<file path="config.mk">
export PLATFORM = asap7
export DESIGN_NAME = sys_led_ctrl
export DESIGN_NICKNAME = d
export VERILOG_FILES = /design/src/rtl/sys_led_ctrl.sv
export SDC_FILE = /design/constraint.sdc
export NUM_CORES = 1
export LEC_CHECK = 0
export ABC_AREA = 1
export BUFFER_PORTS_ARGS = -buffer_cell BUFx4_ASAP7_75t_R
export CORE_MARGIN = 1.2
export CORE_UTILIZATION = 59
export CORNER = TC
export DETAILED_ROUTE_END_ITERATION = 7
export PLACE_DENSITY = 0.94
export SLEW_MARGIN = 40
export SYNTH_ARGS = -nofsm -noshare
export SYNTH_HDL_FRONTEND = slang
export SYNTH_SLANG_ARGS = --single-unit
</file>
<file path="constraint.sdc">
# times in ps, capacitances in fF
create_clock -name clk_i -period 410 [get_ports clk_i]
set_input_delay 20.5 -clock clk_i [delete_from_list [all_inputs] [get_ports clk_i]]
set_output_delay 20.5 -clock clk_i [all_outputs]
set_load 0.5 [all_outputs]
</file>
<file path="src/rtl/sys_led_ctrl.sv">
// Sys-bus LED peripheral: per-channel direct/PWM/blink/off drive on a shared prescaled PWM timebase.
// Single-cycle registered ack; errors on unmapped offsets and writes to the read-only STATUS register.
module sys_led_ctrl #(
   parameter int unsigned NUM_CH    = 4,
   parameter int unsigned PWM_W     = 8,
   parameter int unsigned PRESC_W   = 16,
   parameter int unsigned PRESC_RST = 0
) (
   input  logic              clk_i,
   input  logic              rstn_i,
   input  logic [31:0]       sys_addr_i,
   input  logic [31:0]       sys_wdata_i,
   input  logic              sys_wen_i,
   input  logic              sys_ren_i,
   output logic [31:0]       sys_rdata_o,
   output logic              sys_err_o,
   output logic              sys_ack_o,
   output logic [NUM_CH-1:0] led_o
);

   localparam int unsigned AW = 20;
   localparam int unsigned WW = AW - 2;
   localparam logic [WW-1:0] W_DIRECT = WW'(0);
   localparam logic [WW-1:0] W_PRESC  = WW'(1);
   localparam logic [WW-1:0] W_STATUS = WW'(2);
   localparam int unsigned   W_CFG0   = 4;

   typedef enum logic [1:0] {
      MODE_DIRECT = 2'd0,
      MODE_PWM    = 2'd1,
      MODE_BLINK  = 2'd2,
      MODE_OFF    = 2'd3
   } mode_e;

   typedef struct packed {
      logic [PWM_W-1:0] duty;
      mode_e            mode;
   } ch_cfg_t;

   logic [NUM_CH-1:0]  led_direct;
   logic [PRESC_W-1:0] presc;
   logic [PRESC_W-1:0] presc_cnt;
   logic [PWM_W-1:0]   pwm_cnt;
   ch_cfg_t            ch_cfg [NUM_CH];
   logic               ack;
   logic               err;
   logic [31:0]        rdata;
   logic [NUM_CH-1:0]  led;

   logic [AW-1:0]      off_c;
   logic [WW-1:0]      word_c;
   logic               aligned_c;
   logic               strobe_c;
   logic               hit_c;
   logic               ro_c;
   logic               err_c;
   logic               wr_c;
   logic               sel_dir_c;
   logic               sel_presc_c;
   logic [NUM_CH-1:0]  sel_cfg_c;
   logic [31:0]        rd_val_c;
   logic               tick_c;
   logic [NUM_CH-1:0]  led_nxt_c;
   logic               unused_c;

   assign off_c     = sys_addr_i[AW-1:0];
   assign word_c    = off_c[AW-1:2];
   assign aligned_c = (off_c[1:0] == 2'b00);
   assign strobe_c  = sys_wen_i | sys_ren_i;
   assign unused_c  = ^{sys_addr_i[31:AW], sys_wdata_i};

   // Address decode and read mux; the read value is always the pre-write content.
   always_comb begin
      hit_c       = 1'b0;
      ro_c        = 1'b0;
      sel_dir_c   = 1'b0;
      sel_presc_c = 1'b0;
      sel_cfg_c   = '0;
      rd_val_c    = '0;
      if (aligned_c) begin
         if (word_c == W_DIRECT) begin
            hit_c     = 1'b1;
            sel_dir_c = 1'b1;
            rd_val_c  = 32'(led_direct);
         end
         if (word_c == W_PRESC) begin
            hit_c       = 1'b1;
            sel_presc_c = 1'b1;
            rd_val_c    = 32'(presc);
         end
         if (word_c == W_STATUS) begin
            hit_c    = 1'b1;
            ro_c     = 1'b1;
            rd_val_c = {11'b0, 5'(NUM_CH), 16'(pwm_cnt)};
         end
         for (int unsigned c = 0; c < NUM_CH; c++) begin
            if (word_c == WW'(W_CFG0 + c)) begin
               hit_c        = 1'b1;
               sel_cfg_c[c] = 1'b1;
               rd_val_c     = 32'({ch_cfg[c].duty, 6'b0, ch_cfg[c].mode});
            end
         end
      end
   end

   assign err_c  = ~hit_c | (sys_wen_i & ro_c);
   assign wr_c   = sys_wen_i & ~err_c;
   assign tick_c = (presc_cnt == presc);

   // Next LED value from the current configuration and counters.
   always_comb begin
      led_nxt_c = '0;
      for (int unsigned c = 0; c < NUM_CH; c++) begin
         case (ch_cfg[c].mode)
            MODE_DIRECT: led_nxt_c[c] = led_direct[c];
            MODE_PWM:    led_nxt_c[c] = (pwm_cnt < ch_cfg[c].duty);
            MODE_BLINK:  led_nxt_c[c] = pwm_cnt[PWM_W-1];
            default:     led_nxt_c[c] = 1'b0;
         endcase
      end
   end

   always_ff @(posedge clk_i or negedge rstn_i) begin
      if (!rstn_i) begin
         ack        <= 1'b0;
         err        <= 1'b0;
         rdata      <= '0;
         led        <= '0;
         led_direct <= '0;
         presc      <= PRESC_W'(PRESC_RST);
         presc_cnt  <= '0;
         pwm_cnt    <= '0;
         for (int unsigned c = 0; c < NUM_CH; c++) begin
            ch_cfg[c] <= '0;
         end
      end else begin
         ack <= strobe_c;
         led <= led_nxt_c;
         if (strobe_c) begin
            err   <= err_c;
            rdata <= err_c ? 32'h0 : rd_val_c;
         end
         if (wr_c && sel_dir_c) begin
            led_direct <= sys_wdata_i[NUM_CH-1:0];
         end
         if (wr_c && sel_presc_c) begin
            presc <= sys_wdata_i[PRESC_W-1:0];
         end
         for (int unsigned c = 0; c < NUM_CH; c++) begin
            if (wr_c && sel_cfg_c[c]) begin
               ch_cfg[c].duty <= sys_wdata_i[PWM_W+7:8];
               ch_cfg[c].mode <= mode_e'(sys_wdata_i[1:0]);
            end
         end
         // A prescaler write restarts the whole timebase in phase with the new value.
         if (wr_c && sel_presc_c) begin
            presc_cnt <= '0;
            pwm_cnt   <= '0;
         end else if (tick_c) begin
            presc_cnt <= '0;
            pwm_cnt   <= pwm_cnt + PWM_W'(1);
         end else begin
            presc_cnt <= presc_cnt + PRESC_W'(1);
         end
      end
   end

   assign sys_ack_o   = ack;
   assign sys_err_o   = err;
   assign sys_rdata_o = rdata;
   assign led_o       = led;

endmodule
</file>
# Word level (Yosys, flattened, before mapping)
# Index checks and enable logic that the tools add are counted.
# word_totals
inputBits	68
regBits	122
# op_classes
bitwise	6
muxes	35
eq_ne	15
magnitude_cmp	4
reduce_logical	13
addsub	2
# ops
operator	count
32-bit two-way mux	8
18-bit by 3-bit equality test with 1-bit output (second input constant)	4
8-bit less-than comparator	4
16-bit two-way mux	2
18-bit by 1-bit equality test with 1-bit output (second input constant)	1
18-bit by 2-bit equality test with 1-bit output (second input constant)	1
18-bit logical NOT	1
1-bit two-way mux	17
16-bit by 1-bit adder with 16-bit output (second input constant)	1
16-bit equality test	1
8-bit two-way mux	2
1-bit one-hot mux with 3 select lines	4
2-bit logical NOT	5
8-bit by 1-bit adder with 8-bit output (second input constant)	1
2-bit by 1-bit equality test with 1-bit output (second input constant)	4
2-bit equality test (second input constant)	4
4-bit two-way mux	2
1-bit logical AND	6
1-bit AND	2
1-bit inverter	2
1-bit bitwise OR	2
2-bit nonzero test	1

# Longest topological paths before layout
# Gate-level depths: netlist of run 1.
# depth
depth_word	15
depth_mapped	12
mapped_depth_nobuf	11

# Worst setup path before layout of run 1
# OpenSTA, ideal clock, no wires.
# synth_timing
kind	register to register
startpoint	register presc_cnt[1]
endpoint	register presc_cnt[13]
period_less_slack_ps	331.0
path_buffers	0
setup_slack_ps	79.0
stages_incl_launch_ff	10
t_arrival_ps	303.8
path_cell_list	DFFASRHQNx1 > NOR2x1 > NAND3x1 > NOR2x1 > AND2x2 > NAND2x1 > NOR2x1 > NAND3x1 > NOR2x1 > AOI211x1
# synth_via
elab_chain_len	3
elab_cells_between_ends	4
cone_classes	1 x add/sub; 1 x eq/ne; 2 x mux
# synth_lines
element	line	rtl
start, declared	42	logic [PRESC_W-1:0] presc_cnt;
start signal, assigned	163	presc_cnt <= presc_cnt + PRESC_W'(1);
16-bit by 1-bit adder with 16-bit output / 16-bit equality test (equally long branches)	163, 108	
16-bit two-way mux (*)	159	end else if (tick_c) begin
16-bit two-way mux (*)	156	if (wr_c && sel_presc_c) begin
# Mark *: on every way between the ends. The rest lies on a longest branch, timed or not.
# A chain may end at the register's enable or synchronous reset.

# Worst setup path after layout of run 1
# layout_timing
startpoint	register presc_cnt[0]
endpoint	register presc_cnt[15]
# The elaborated chain is that of the path after synthesis.

==> metrics.txt, run 1 <==
# TYPE chip_impl_metric gauge
chip_impl_metric{name="synth_cell_type_count",unit=""} 33
chip_impl_metric{name="slew_violations",unit=""} 0
chip_impl_metric{name="worst_ep_arrival_time",unit="ps"} 422
chip_impl_metric{name="cts_sinks",unit=""} 107
chip_impl_metric{name="layout.area.seq",unit="um^2"} 40.6
chip_impl_metric{name="worst_clock_skew",unit="ps"} 4.57
chip_impl_metric{name="clk_transition_reported_paths",unit="ps"} 30
chip_impl_metric{name="core_area",unit="um^2"} 163
chip_impl_info{name="worst_hold_path_type",value="in -> reg"} 1
chip_impl_metric{name="drt-pass1-iter-count",unit=""} 5
chip_impl_info{name="cts_tree",value="built"} 1
chip_impl_metric{name="worst_hold_path.num_cells",unit=""} 3
chip_impl_metric{name="ys_seq_elements",unit=""} 107
chip_impl_metric{name="leakage",unit="nW"} 91.1
chip_impl_metric{name="grt_use_total",unit="%"} 10.3
chip_impl_metric{name="global_route_wire_length_before_repair",unit="um"} 3080
chip_impl_info{name="worst_setup_path_end_kind",value="register"} 1
chip_impl_info{name="rsz_0062_raised_after_global_routing",value="false"} 1
chip_impl_metric{name="worst-path-max-fanout",unit=""} 6
chip_impl_metric{name="synth.yosys.warnings",unit=""} 1
chip_impl_metric{name="portBuffers",unit=""} 62
chip_impl_metric{name="final_core_util",unit="%"} 71.1
chip_impl_metric{name="final_design_area_no_fill",unit="um^2"} 116
chip_impl_metric{name="dr_total_vias",unit=""} 6720
chip_impl_metric{name="r2r_setup_slack",unit="ps"} 47
chip_impl_info{name="critPathLaunchType",value="register"} 1
chip_impl_metric{name="cts_post_setup_buffers_inserted",unit=""} 0
chip_impl_metric{name="synthCells",unit=""} 732
chip_impl_metric{name="number_of_failing_hold_endpoints_at_the_final_stage",unit=""} 0
chip_impl_metric{name="slew_worst_pin",unit="ps"} 117
chip_impl_metric{name="timing.fmax",unit="GHz"} 2.76
chip_impl_metric{name="dp_hpwl",unit="um"} 1470
chip_impl_metric{name="max-cap-violations",unit=""} 0
chip_impl_metric{name="setup_total_negative_slack",unit="ps"} 0
chip_impl_info{name="yosys-top-cells-area",value="DFFASRHQNx1_ASAP7_75t_R 41%, NAND2x1_ASAP7_75t_R 12%, OAI21x1_ASAP7_75t_R 10%"} 1
chip_impl_metric{name="largest_net_degree_at_the_start_of_global_routing",unit=""} 95
chip_impl_metric{name="yosysSeqAreaShare",unit="%"} 41.2
chip_impl_metric{name="grt_overflow_total",unit=""} 0
chip_impl_metric{name="effective_utilization_at_floorplan",unit="%"} 60.4
chip_impl_metric{name="drt_iter0_drc",unit=""} 182
chip_impl_metric{name="timing.final.crit_share",unit="%"} 88.4
chip_impl_metric{name="antenna_left",unit=""} 0
chip_impl_metric{name="post_detailed_route_drc_marker_count",unit=""} 0
chip_impl_metric{name="syn-mean-instance-area",unit="um^2"} 0.134
chip_impl_metric{name="cts.htree.levels",unit=""} 3
chip_impl_metric{name="final_layout_size_suffix_gt1_share",unit="%"} 17.2
chip_impl_metric{name="vdd_drop_max",unit="V"} 0.00154
chip_impl_metric{name="die_height",unit="um"} 15.3
chip_impl_metric{name="drt_wl_total",unit="um"} 1920
chip_impl_metric{name="vias_in_the_first_global_route",unit=""} 6248
chip_impl_metric{name="top_level_ports",unit=""} 106
chip_impl_metric{name="antenna-diode-count",unit=""} 0
chip_impl_metric{name="cts_made_buffers",unit=""} 9
chip_impl_metric{name="routed_via_density",unit=""} 6.52
chip_impl_info{name="status",value="finished clean"} 1
chip_impl_info{name="crit_type",value="reg -> reg"} 1
chip_impl_metric{name="wire_per_inst",unit="um"} 1.86
chip_impl_info{name="yosys_most_used_dff",value="DFFASRHQNx1_ASAP7_75t_R"} 1
chip_impl_info{name="cp_cell_sequence",value="NOR2x1 > NAND3x1 > NOR2x1 > AND2x2 > NAND2x1 > NOR2x1 > NAND3x1 > NOR2x1 > NAND3x1 > AOI21x1"} 1
chip_impl_metric{name="filler_cell_count",unit=""} 764
chip_impl_metric{name="layout_min_cycle_time",unit="ps"} 363
chip_impl_metric{name="flow.area_growth_from_synthesis",unit="%"} 17.8
chip_impl_info{name="synth_top_area_cell",value="DFFASRHQNx1_ASAP7_75t_R"} 1
chip_impl_metric{name="die-width",unit="um"} 15.3
chip_impl_metric{name="max-slew-margin-rel",unit="%"} 63.5
chip_impl_info{name="timing.critical_path.mode_cell",value="NOR2x1_ASAP7_75t_R"} 1
chip_impl_metric{name="clock_tree.buffer_depth",unit=""} 2
chip_impl_metric{name="footprint_of_the_multi_input_gates",unit="um^2"} 49.0
chip_impl_metric{name="cp_num_buf_inv",unit=""} 0
chip_impl_metric{name="synth-async-reset-ratio",unit="%"} 100
chip_impl_metric{name="floorplan.rows",unit=""} 47
chip_impl_metric{name="synth_top_area_share",unit="%"} 41.2
chip_impl_metric{name="critical_path_depth",unit=""} 10
chip_impl_metric{name="clk-insertion-delay-late",unit="ps"} 67
chip_impl_metric{name="dieArea",unit="um^2"} 235
chip_impl_metric{name="finalHoldWorstSlack",unit="ps"} 5.82
chip_impl_metric{name="power_density",unit="nW/um^2"} 3370
chip_impl_metric{name="worstPathRequired",unit="ps"} 469
chip_impl_metric{name="setup_viol",unit=""} 0
chip_impl_metric{name="synthesized_cell_area",unit="um^2"} 98.4
chip_impl_info{name="cts.root.buffer_cell",value="BUFx4_ASAP7_75t_R"} 1
chip_impl_info{name="crit_path_top_delay_cell",value="DFFASRHQNx1_ASAP7_75t_R"} 1
chip_impl_metric{name="finalNetCount",unit=""} 1000
chip_impl_metric{name="worstRegToRegCells",unit=""} 10
chip_impl_metric{name="critical-path-max-stage-delay",unit="ps"} 76
chip_impl_metric{name="gpl.final_weighted_congestion",unit=""} 0.594
chip_impl_info{name="critical_path.top_delay_family",value="simple AND/OR/NAND/NOR gates"} 1
chip_impl_metric{name="post_dp_cell_area",unit="um^2"} 111
metal layers:
| metal | GRT usage, % | routed length, um | up-vias |
|---|---|---|---|
| M6 | 0 | 0 | 0 |
| M1 | - | - | 2601 |
| M3 | 21.6 | 982 | 440 |
| M7 | 0 | 0 | - |
| M4 | 2.15 | 255 | 38 |
| M2 | 23.9 | 637 | 3641 |
| M5 | 2.68 | 44 | 0 |
registers in the layout, summed over array words and instances, names as in the netlist:
register     count
ch_cfg          40
led_direct       4
led_o            4
presc           16
presc_cnt       16
pwm_cnt          8
sys_ack_o        1
sys_err_o        1
sys_rdata_o     17
stage by stage:
step                cells  setup WS, ps  power [W]
floorplan             852          79.0   0.000200
global placement      988          56.1   0.000219
detailed placement    988          52.5   0.000219
CTS                  1024          49.9   0.000389
global route         1030          31.0   0.000404
finish               1030          47.4   0.000391
area by class of cell:
class	instances	share of cell area, %
flip-flops and latches	107	35.0
repair buffers	104	9.03
clock buffers	14	1.46
clock inverters	1	0.0629
well taps	94	2.36
tie cells	122	4.60
multi-input cells	450	42.3
inverters	138	5.21
report_power, final:
| group | internal (W) | switching [W] |
|---|---|---|
| clock network | 0.0000756 | 0.0000950 |
| registers | 0.000171 | 0.000000556 |
| logic | 0.0000184 | 0.0000295 |
| total | 0.000265 | 0.000125 |
worst reg2reg max path, stage by stage (launching register included):
cell and delay, ps:
DFFASRHQNx1_ASAP7_75t_R 76, NOR2x1_ASAP7_75t_R 41, NAND3x1_ASAP7_75t_R 36, NOR2x1_ASAP7_75t_R 21, AND2x2_ASAP7_75t_R 28, NAND2x1_ASAP7_75t_R 26
NOR2x1_ASAP7_75t_R 35, NAND3x1_ASAP7_75t_R 32, NOR2x1_ASAP7_75t_R 28, NAND3x1_ASAP7_75t_R 21, AOI21x1_ASAP7_75t_R 12
synthesized netlist by cell type, types with 10 or more instances:
library cell and instances:
AND3x1_ASAP7_75t_R 18, AO21x1_ASAP7_75t_R 22, AO22x1_ASAP7_75t_R 16, AOI21x1_ASAP7_75t_R 25, BUFx2_ASAP7_75t_R 26, DFFASRHQNx1_ASAP7_75t_R 107, INVx1_ASAP7_75t_R 138, NAND2x1_ASAP7_75t_R 132
NAND3x1_ASAP7_75t_R 12, NOR2x1_ASAP7_75t_R 51, OAI21x1_ASAP7_75t_R 88, XNOR2x2_ASAP7_75t_R 10
cell families after synthesis:
logic type	Yosys count	share of synthesized area, %
other	2	0.0889
and+or+nand+nor	239	23.1
AOI/OAI and AO/OA	191	23.5
adders and majority gates	1	0.133
xor gates and xnor gates	19	3.10
DFF	107	41.2
buffers and inverters	173	8.92
path summary, 6_finish.rpt:
kind,from,end
max in group asynchronous,rstn_i,ch_cfg[15]
setup / recovery,presc_cnt[0],presc_cnt[15]
hold / removal,sys_wdata_i[0],ch_cfg[10]
hold reg to reg,sys_rdata_o[3],sys_rdata_o[3]
setup reg to reg,presc_cnt[0],presc_cnt[15]
min in group asynchronous,rstn_i,presc_cnt[6]
cell usage in the layout (no fill, tap or decap), types with 4 or more instances in the layout:
| cell | instances |
|---|---|
| AND3x1_ASAP7_75t_R | 18 |
| BUFx2_ASAP7_75t_R | 26 |
| OAI21x1_ASAP7_75t_R | 88 |
| AO21x1_ASAP7_75t_R | 22 |
| NAND2x1_ASAP7_75t_R | 132 |
| AOI221x1_ASAP7_75t_R | 7 |
| AO221x1_ASAP7_75t_R | 7 |
| BUFx8_ASAP7_75t_R | 4 |
| OA21x2_ASAP7_75t_R | 7 |
| AND2x2_ASAP7_75t_R | 8 |
| TIEHIx1_ASAP7_75t_R | 107 |
| AOI22x1_ASAP7_75t_R | 9 |
| XOR2x2_ASAP7_75t_R | 9 |
| NOR3x1_ASAP7_75t_R | 8 |
| TIELOx1_ASAP7_75t_R | 15 |
| DFFASRHQNx1_ASAP7_75t_R | 107 |
| XNOR2x2_ASAP7_75t_R | 10 |
| BUFx4_ASAP7_75t_R | 70 |
| INVx1_ASAP7_75t_R | 138 |
| NAND3x1_ASAP7_75t_R | 12 |
| AOI21x1_ASAP7_75t_R | 25 |
| OAI22x1_ASAP7_75t_R | 8 |
| NOR2x1_ASAP7_75t_R | 51 |
| AO22x1_ASAP7_75t_R | 16 |
| BUFx3_ASAP7_75t_R | 13 |
repair_timing:
action / CTS / global route
resized for setup: 0 / 0
endpoints found under the hold margin: 135 / 14
hold buffers: 21 / 4
No activity file was read; power rests on OpenSTA's default activity.
==> run 2: changes to the inputs <==
--- a/config.mk
+++ b/config.mk
@@ -8,10 +8,10 @@
 export ABC_AREA = 1
 export BUFFER_PORTS_ARGS = -buffer_cell BUFx4_ASAP7_75t_R
 export CORE_MARGIN = 1.2
-export CORE_UTILIZATION = 59
+export CORE_UTILIZATION = 45
 export CORNER = TC
 export DETAILED_ROUTE_END_ITERATION = 7
-export PLACE_DENSITY = 0.94
+export PLACE_DENSITY = 0.78
 export SLEW_MARGIN = 40
 export SYNTH_ARGS = -nofsm -noshare
 export SYNTH_HDL_FRONTEND = slang
==> metrics.txt, run 2 (synthesis results as in run 1) <==
# TYPE chip_impl_metric gauge
chip_impl_metric{name="routed_via_density",unit=""} 6.53
chip_impl_info{name="timing.critical_path.mode_cell",value="NOR2x1_ASAP7_75t_R"} 1
chip_impl_metric{name="max-slew-margin-rel",unit="%"} 62.1
chip_impl_metric{name="power_density",unit="nW/um^2"} 3510
chip_impl_metric{name="number_of_failing_hold_endpoints_at_the_final_stage",unit=""} 0
chip_impl_metric{name="die_height",unit="um"} 17.2
chip_impl_info{name="critPathLaunchType",value="register"} 1
chip_impl_metric{name="portBuffers",unit=""} 62
chip_impl_metric{name="max-cap-violations",unit=""} 0
chip_impl_metric{name="flow.area_growth_from_synthesis",unit="%"} 18.1
chip_impl_metric{name="switching_part_of_the_total",unit="%"} 31.9
chip_impl_metric{name="internal_power",unit="W"} 0.000278
chip_impl_metric{name="dp_hpwl",unit="um"} 1560
chip_impl_info{name="rsz_0062_raised_after_global_routing",value="false"} 1
chip_impl_metric{name="total_switching_power",unit="W"} 0.000130
chip_impl_metric{name="clock_tree.buffer_depth",unit=""} 2
chip_impl_metric{name="vias_in_the_first_global_route",unit=""} 6272
chip_impl_metric{name="setup_total_negative_slack",unit="ps"} 0
chip_impl_metric{name="vdd_drop_max",unit="V"} 0.00173
chip_impl_info{name="hold_path_startpoint",value="sys_wdata_i[0]"} 1
chip_impl_metric{name="clkPwrFrac",unit="%"} 46.2
chip_impl_metric{name="dieArea",unit="um^2"} 295
chip_impl_metric{name="largest_register_ff_count",unit=""} 40
chip_impl_info{name="most_used_cells_in_the_layout_excluding_fill_and_tap_cells",value="138 x INVx1_ASAP7_75t_R, 132 x NAND2x1_ASAP7_75t_R, 107 x DFFASRHQNx1_ASAP7_75t_R, 107 x TIEHIx1_ASAP7_75t_R, 88 x OAI21x1_ASAP7_75t_R"} 1
chip_impl_metric{name="p_total",unit="W"} 0.000408
chip_impl_metric{name="largest_net_degree_at_the_start_of_global_routing",unit=""} 34
chip_impl_metric{name="dr_total_vias",unit=""} 6806
chip_impl_metric{name="drt_wl_total",unit="um"} 1980
chip_impl_metric{name="finalNetCount",unit=""} 997
chip_impl_metric{name="pwr-share-seq",unit="%"} 42.1
chip_impl_metric{name="top_level_ports",unit=""} 106
chip_impl_metric{name="antenna-diode-count",unit=""} 0
chip_impl_info{name="cts_tree",value="built"} 1
chip_impl_metric{name="wire_per_inst",unit="um"} 1.90
chip_impl_info{name="cp_cell_sequence",value="NOR2x1 > NAND3x1 > NOR2x1 > AND2x2 > NAND2x1 > NOR2x1 > NAND3x1 > NOR2x1 > AOI211x1"} 1
chip_impl_metric{name="clk-insertion-delay-late",unit="ps"} 68
chip_impl_info{name="status",value="finished clean"} 1
chip_impl_metric{name="worst-path-max-fanout",unit=""} 6
chip_impl_metric{name="setup_viol",unit=""} 0
chip_impl_metric{name="cts_made_buffers",unit=""} 9
chip_impl_metric{name="slew_worst_pin",unit="ps"} 121
chip_impl_info{name="top_register",value="ch_cfg"} 1
chip_impl_info{name="layout.cells.most_common",value="INVx1_ASAP7_75t_R"} 1
chip_impl_metric{name="worstPathRequired",unit="ps"} 459
chip_impl_metric{name="grt_overflow_total",unit=""} 0
chip_impl_metric{name="post_detailed_route_drc_marker_count",unit=""} 0
chip_impl_metric{name="core_area",unit="um^2"} 215
chip_impl_metric{name="grt_use_total",unit="%"} 8.27
chip_impl_metric{name="cts.repair.resized",unit=""} 0
chip_impl_metric{name="final_core_util",unit="%"} 54.1
chip_impl_metric{name="die-width",unit="um"} 17.2
chip_impl_metric{name="drt_iter0_drc",unit=""} 159
chip_impl_metric{name="timing.final.crit_share",unit="%"} 87.9
chip_impl_metric{name="power_frac_comb",unit="%"} 11.7
chip_impl_info{name="crit_type",value="reg -> reg"} 1
chip_impl_metric{name="finalHoldWorstSlack",unit="ps"} 4.61
chip_impl_metric{name="critical-path-max-stage-delay",unit="ps"} 75
chip_impl_info{name="crit_path_top_delay_cell",value="DFFASRHQNx1_ASAP7_75t_R"} 1
chip_impl_info{name="worst_setup_path_end_kind",value="register"} 1
chip_impl_metric{name="antenna_left",unit=""} 0
chip_impl_metric{name="cts.htree.levels",unit=""} 3
chip_impl_metric{name="global_route_wire_length_before_repair",unit="um"} 3190
chip_impl_metric{name="leakage",unit="nW"} 91.0
chip_impl_info{name="worst_hold_path_type",value="in -> reg"} 1
chip_impl_metric{name="final_layout_size_suffix_gt1_share",unit="%"} 17.0
chip_impl_metric{name="cts_sinks",unit=""} 107
chip_impl_metric{name="floorplan.rows",unit=""} 54
chip_impl_metric{name="effective_utilization_at_floorplan",unit="%"} 45.8
chip_impl_info{name="cts.root.buffer_cell",value="BUFx4_ASAP7_75t_R"} 1
chip_impl_metric{name="drt-pass1-iter-count",unit=""} 4
chip_impl_metric{name="slew_violations",unit=""} 0
chip_impl_metric{name="gpl.final_weighted_congestion",unit=""} 0.579
chip_impl_metric{name="worst_clock_skew",unit="ps"} 5.36
chip_impl_metric{name="worst_ep_arrival_time",unit="ps"} 409
chip_impl_metric{name="timing.fmax",unit="GHz"} 2.77
chip_impl_metric{name="clk_transition_reported_paths",unit="ps"} 30
chip_impl_metric{name="layout_min_cycle_time",unit="ps"} 361
chip_impl_info{name="reg2reg_from",value="presc_cnt[1]"} 1
chip_impl_info{name="setup.worst_path.start",value="presc_cnt[1]"} 1
[run 2: changes by cell type in the layout (fill, tap and decap cells not counted), sizes merged]
cell | previous run | this run
BUF | 118 | 115
INV | 139 | 140
[run 2: power by group through the flow]
stage | registers, W | logic (W) | clock network (W)
floorplan | 0.000178 | 0.0000224 | 0
global placement | 0.000178 | 0.0000407 | 0
detailed placement | 0.000178 | 0.0000439 | 0
CTS | 0.000172 | 0.0000474 | 0.000191
global route | 0.000172 | 0.0000509 | 0.000199
finish | 0.000172 | 0.0000479 | 0.000188
[run 2: layout make-up]
class	instances	area, um^2
Sequential cell	107	40.6
Timing Repair Buffer	101	10.2
Tap cell	108	3.15
Fill cell	1176	98.6
Multi-Input combinational cell	450	49.0
Clock buffer	14	1.88
Tie cell	122	5.34
Inverter	138	6.04
Clock inverter	2	0.146
[run 2: per-layer routing]
metal  global-route usage [%]  part of all wire [%]  wire length [um]
M3                       16.6                    50               993
M7                          0                     0                 0
M5                       1.52                   1.9                37
M4                       2.64                    10               198
M2                       19.6                    38               753
M6                          0                     0                 0
[run 2: critical path, delay by kind of cell, from the launching register on]
| kind | cells | cell delay, ps |
|---|---|---|
| simple gates | 8 | 245 |
| flops | 1 | 75 |
| compound gates | 1 | 19 |
[run 2: worst paths after layout]
check	endpoint	slack, ps	cells past startpoint
worst max-delay path	presc_cnt[13]	49	9
worst min-delay path	ch_cfg[10]	5	3
worst max register to register	presc_cnt[13]	49	9
worst min register to register	sys_rdata_o[3]	57	1
max in group asynchronous	presc[9]	272	6
min in group asynchronous	sys_rdata_o[0]	16	4
[run 2: what timing repair did]
item                      4_1_cts  5_1_grt
hold buffers                   21        2
hold endpoints to repair      117        4
setup buffers                   0        0
[run 2: per-stage QoR]
step,setup slack (ps),std cells,area (um^2)
3_5_place_dp,52.4,1003,113
4_1_cts,50.0,1040,116
2_1_floorplan,79.0,852,104
5_1_grt,29.2,1042,116
3_3_place_gp,57.5,1000,112
6_report,49.5,1042,116
==> run 3: changes to the inputs <==
--- a/config.mk
+++ b/config.mk
@@ -7,11 +7,12 @@
 export LEC_CHECK = 0
 export ABC_AREA = 1
 export BUFFER_PORTS_ARGS = -buffer_cell BUFx4_ASAP7_75t_R
+export CAP_MARGIN = 10
 export CORE_MARGIN = 1.2
-export CORE_UTILIZATION = 45
+export CORE_UTILIZATION = 55
 export CORNER = TC
 export DETAILED_ROUTE_END_ITERATION = 7
-export PLACE_DENSITY = 0.78
+export PLACE_DENSITY = 0.89
 export SLEW_MARGIN = 40
 export SYNTH_ARGS = -nofsm -noshare
 export SYNTH_HDL_FRONTEND = slang
==> metrics.txt, run 3 (synthesis results as in run 1) <==
# TYPE chip_impl_metric gauge
chip_impl_metric{name="setup_total_negative_slack",unit="ps"} 0
chip_impl_metric{name="die_height",unit="um"} 15.8
chip_impl_metric{name="internal_power",unit="W"} 0.000255
chip_impl_metric{name="cts.repair.resized",unit=""} 0
chip_impl_metric{name="routed_via_density",unit=""} 6.65
chip_impl_metric{name="finalHoldWorstSlack",unit="ps"} -0.245
chip_impl_info{name="violated_checks",value="negative hold slack"} 1
chip_impl_metric{name="final_core_util",unit="%"} 66.8
chip_impl_metric{name="grt_overflow_total",unit=""} 0
chip_impl_metric{name="timing.final.crit_share",unit="%"} 87.0
chip_impl_info{name="crit_path_top_delay_cell",value="DFFASRHQNx1_ASAP7_75t_R"} 1
chip_impl_info{name="worst_hold_path_type",value="in -> async"} 1
chip_impl_metric{name="worstPathRequired",unit="ps"} 461
chip_impl_metric{name="dp_hpwl",unit="um"} 1500
chip_impl_metric{name="pwr-share-seq",unit="%"} 43.9
chip_impl_metric{name="antenna-diode-count",unit=""} 0
chip_impl_metric{name="largest_net_degree_at_the_start_of_global_routing",unit=""} 60
chip_impl_metric{name="layout.area.seq",unit="um^2"} 40.6
chip_impl_metric{name="worst_ep_arrival_time",unit="ps"} 408
chip_impl_info{name="status",value="finished, violations left"} 1
chip_impl_metric{name="critical_path_depth",unit=""} 9
chip_impl_metric{name="post_dp_cell_area",unit="um^2"} 111
chip_impl_metric{name="total_switching_power",unit="W"} 0.000136
chip_impl_metric{name="vdd_drop_max",unit="V"} 0.00189
chip_impl_metric{name="die-width",unit="um"} 15.8
chip_impl_metric{name="grt_use_total",unit="%"} 9.80
chip_impl_info{name="top_register",value="ch_cfg"} 1
chip_impl_metric{name="vias_in_the_first_global_route",unit=""} 6331
chip_impl_metric{name="effective_utilization_at_floorplan",unit="%"} 57.2
chip_impl_metric{name="global_route_wire_length_before_repair",unit="um"} 3120
chip_impl_metric{name="dieArea",unit="um^2"} 249
chip_impl_info{name="worst_setup_path_end_kind",value="register"} 1
chip_impl_metric{name="cts.htree.levels",unit=""} 3
chip_impl_info{name="grt_busiest_layer",value="M2"} 1
chip_impl_metric{name="power_density",unit="nW/um^2"} 3400
chip_impl_info{name="most_used_cells_in_the_layout_excluding_fill_and_tap_cells",value="138 x INVx1_ASAP7_75t_R, 132 x NAND2x1_ASAP7_75t_R, 107 x DFFASRHQNx1_ASAP7_75t_R, 107 x TIEHIx1_ASAP7_75t_R, 88 x OAI21x1_ASAP7_75t_R"} 1
chip_impl_info{name="crit_type",value="reg -> reg"} 1
chip_impl_metric{name="critical-path-max-stage-delay",unit="ps"} 77
chip_impl_metric{name="floorplan.rows",unit=""} 48
chip_impl_metric{name="wire_per_inst",unit="um"} 1.87
chip_impl_metric{name="timing.fmax",unit="GHz"} 2.80
chip_impl_metric{name="portBuffers",unit=""} 62
chip_impl_info{name="critical_path.top_delay_family",value="simple AND/OR/NAND/NOR gates"} 1
chip_impl_metric{name="leakage",unit="nW"} 89.1
chip_impl_metric{name="timing.final.ws_setup",unit="ps"} 53.2
chip_impl_metric{name="footprint_of_the_multi_input_gates",unit="um^2"} 49.0
chip_impl_metric{name="max-cap-violations",unit=""} 0
chip_impl_metric{name="use_m3",unit="%"} 20.3
chip_impl_metric{name="post_detailed_route_drc_marker_count",unit=""} 0
chip_impl_info{name="critPathLaunchType",value="register"} 1
chip_impl_metric{name="number_of_failing_hold_endpoints_at_the_final_stage",unit=""} 1
chip_impl_metric{name="global_route.usage.m2",unit="%"} 23.0
chip_impl_metric{name="cts_made_buffers",unit=""} 9
chip_impl_info{name="rsz_0062_raised_after_global_routing",value="false"} 1
chip_impl_metric{name="slew_worst_pin",unit="ps"} 188
chip_impl_metric{name="filler_cell_count",unit=""} 882
chip_impl_info{name="cts.root.buffer_cell",value="BUFx4_ASAP7_75t_R"} 1
chip_impl_metric{name="largest_register_ff_count",unit=""} 40
chip_impl_info{name="cts_tree",value="built"} 1
chip_impl_metric{name="worstRegToRegCells",unit=""} 9
chip_impl_metric{name="pre_cts_slack",unit="ps"} 49.0
chip_impl_metric{name="drt_iter0_drc",unit=""} 107
chip_impl_metric{name="core_area",unit="um^2"} 172
chip_impl_metric{name="top_level_ports",unit=""} 106
chip_impl_metric{name="antenna_left",unit=""} 0
chip_impl_metric{name="clk-insertion-delay-late",unit="ps"} 71
chip_impl_metric{name="worst-path-max-fanout",unit=""} 6
chip_impl_metric{name="switching_part_of_the_total",unit="%"} 34.7
chip_impl_metric{name="final_design_area_no_fill",unit="um^2"} 115
chip_impl_metric{name="clk_transition_reported_paths",unit="ps"} 34
chip_impl_metric{name="cp_num_buf_inv",unit=""} 0
chip_impl_metric{name="dr_total_vias",unit=""} 6831
chip_impl_metric{name="worst_clock_skew",unit="ps"} 6.40
chip_impl_info{name="layout.cells.most_common",value="INVx1_ASAP7_75t_R"} 1
chip_impl_metric{name="clkPwrFrac",unit="%"} 44.4
chip_impl_metric{name="finalNetCount",unit=""} 994
chip_impl_info{name="cp_cell_sequence",value="NOR2x1 > NAND3x1 > NOR2x1 > AND2x2 > NAND2x1 > NOR2x1 > NAND3x1 > XOR2x2 > NOR2x1"} 1
chip_impl_metric{name="layout_min_cycle_time",unit="ps"} 357
chip_impl_metric{name="drt-pass1-iter-count",unit=""} 4
chip_impl_metric{name="drt_wl_total",unit="um"} 1920
chip_impl_metric{name="flow.area_growth_from_synthesis",unit="%"} 16.8
chip_impl_metric{name="gpl.final_weighted_congestion",unit=""} 0.585
chip_impl_metric{name="slew_violations",unit=""} 0
chip_impl_metric{name="cts_sinks",unit=""} 107
chip_impl_metric{name="power_frac_comb",unit="%"} 11.6
chip_impl_metric{name="max-slew-margin-rel",unit="%"} 41.2
chip_impl_info{name="timing.critical_path.mode_cell",value="NOR2x1_ASAP7_75t_R"} 1
chip_impl_metric{name="groute.layer.m4.usage",unit="%"} 2.61
chip_impl_metric{name="final_layout_size_suffix_gt1_share",unit="%"} 16.8
chip_impl_metric{name="setup_viol",unit=""} 0
chip_impl_metric{name="clock_tree.buffer_depth",unit=""} 2
run 3: cell count changes in the layout (fill, tap and decap cells not counted), sizes merged:
cell | before | now
BUF | 115 | 110
CKINVDC | 0 | 1
INV | 140 | 141
run 3: worst min-delay path, stage by stage:
cell               delay (ps)
BUFx2_ASAP7_75t_R          13
BUFx2_ASAP7_75t_R          15
BUFx4_ASAP7_75t_R          52
run 3: final timing paths:
| check | start | end | slack [ps] |
|---|---|---|---|
| setup reg to reg | presc_cnt[0] | presc_cnt[12] | 53 |
| setup / recovery | presc_cnt[0] | presc_cnt[12] | 53 |
| hold / removal | rstn_i | ch_cfg[35] | -0.2 |
| max in group asynchronous | rstn_i | sys_rdata_o[6] | 318 |
| min in group clk_i | sys_wdata_i[0] | ch_cfg[10] | 4 |
| hold reg to reg | sys_rdata_o[3] | sys_rdata_o[3] | 60 |
run 3: power by group through the flow:
| stage | clock network, W | registers, W | logic (W) |
|---|---|---|---|
| after floorplan | 0 | 0.000178 | 0.0000224 |
| after global placement | 0 | 0.000178 | 0.0000409 |
| after detailed placement | 0 | 0.000178 | 0.0000411 |
| after CTS | 0.000175 | 0.000172 | 0.0000449 |
| after global routing | 0.000184 | 0.000172 | 0.0000484 |
| final | 0.000174 | 0.000172 | 0.0000455 |
run 3: through the flow:
stage / power, W / hold WS (ps) / instances
floorplan: 0.000200 / -0.663 / 852
global placement: 0.000219 / 51.1 / 987
detailed placement: 0.000219 / 51.2 / 987
CTS: 0.000392 / 2.54 / 1026
global route: 0.000404 / 2.76 / 1027
finish: 0.000391 / -0.245 / 1027
run 3: cell type report:
cell class	instances	area share, %
clock inverter	4	0.494
tie	122	4.64
sequential	107	35.3
timing repair buffer	98	8.09
tap	96	2.43
clock buffer	12	1.22
multi-input combinational	450	42.6
inverter	138	5.25
run 3: routing by layer:
| metal | share of wire [%] | routed length [um] |
|---|---|---|
| M7 | 0 | 0 |
| M6 | 0 | 0 |
| M3 | 51 | 981 |
| M2 | 35 | 669 |
| M5 | 1.8 | 35 |
| M4 | 12 | 237 |
run 3: what timing repair did:
| action | CTS | global route |
|---|---|---|
| endpoints found under the hold margin | 120 | 1 |
| hold buffers | 23 | 1 |
| setup buffers | 0 | 0 |
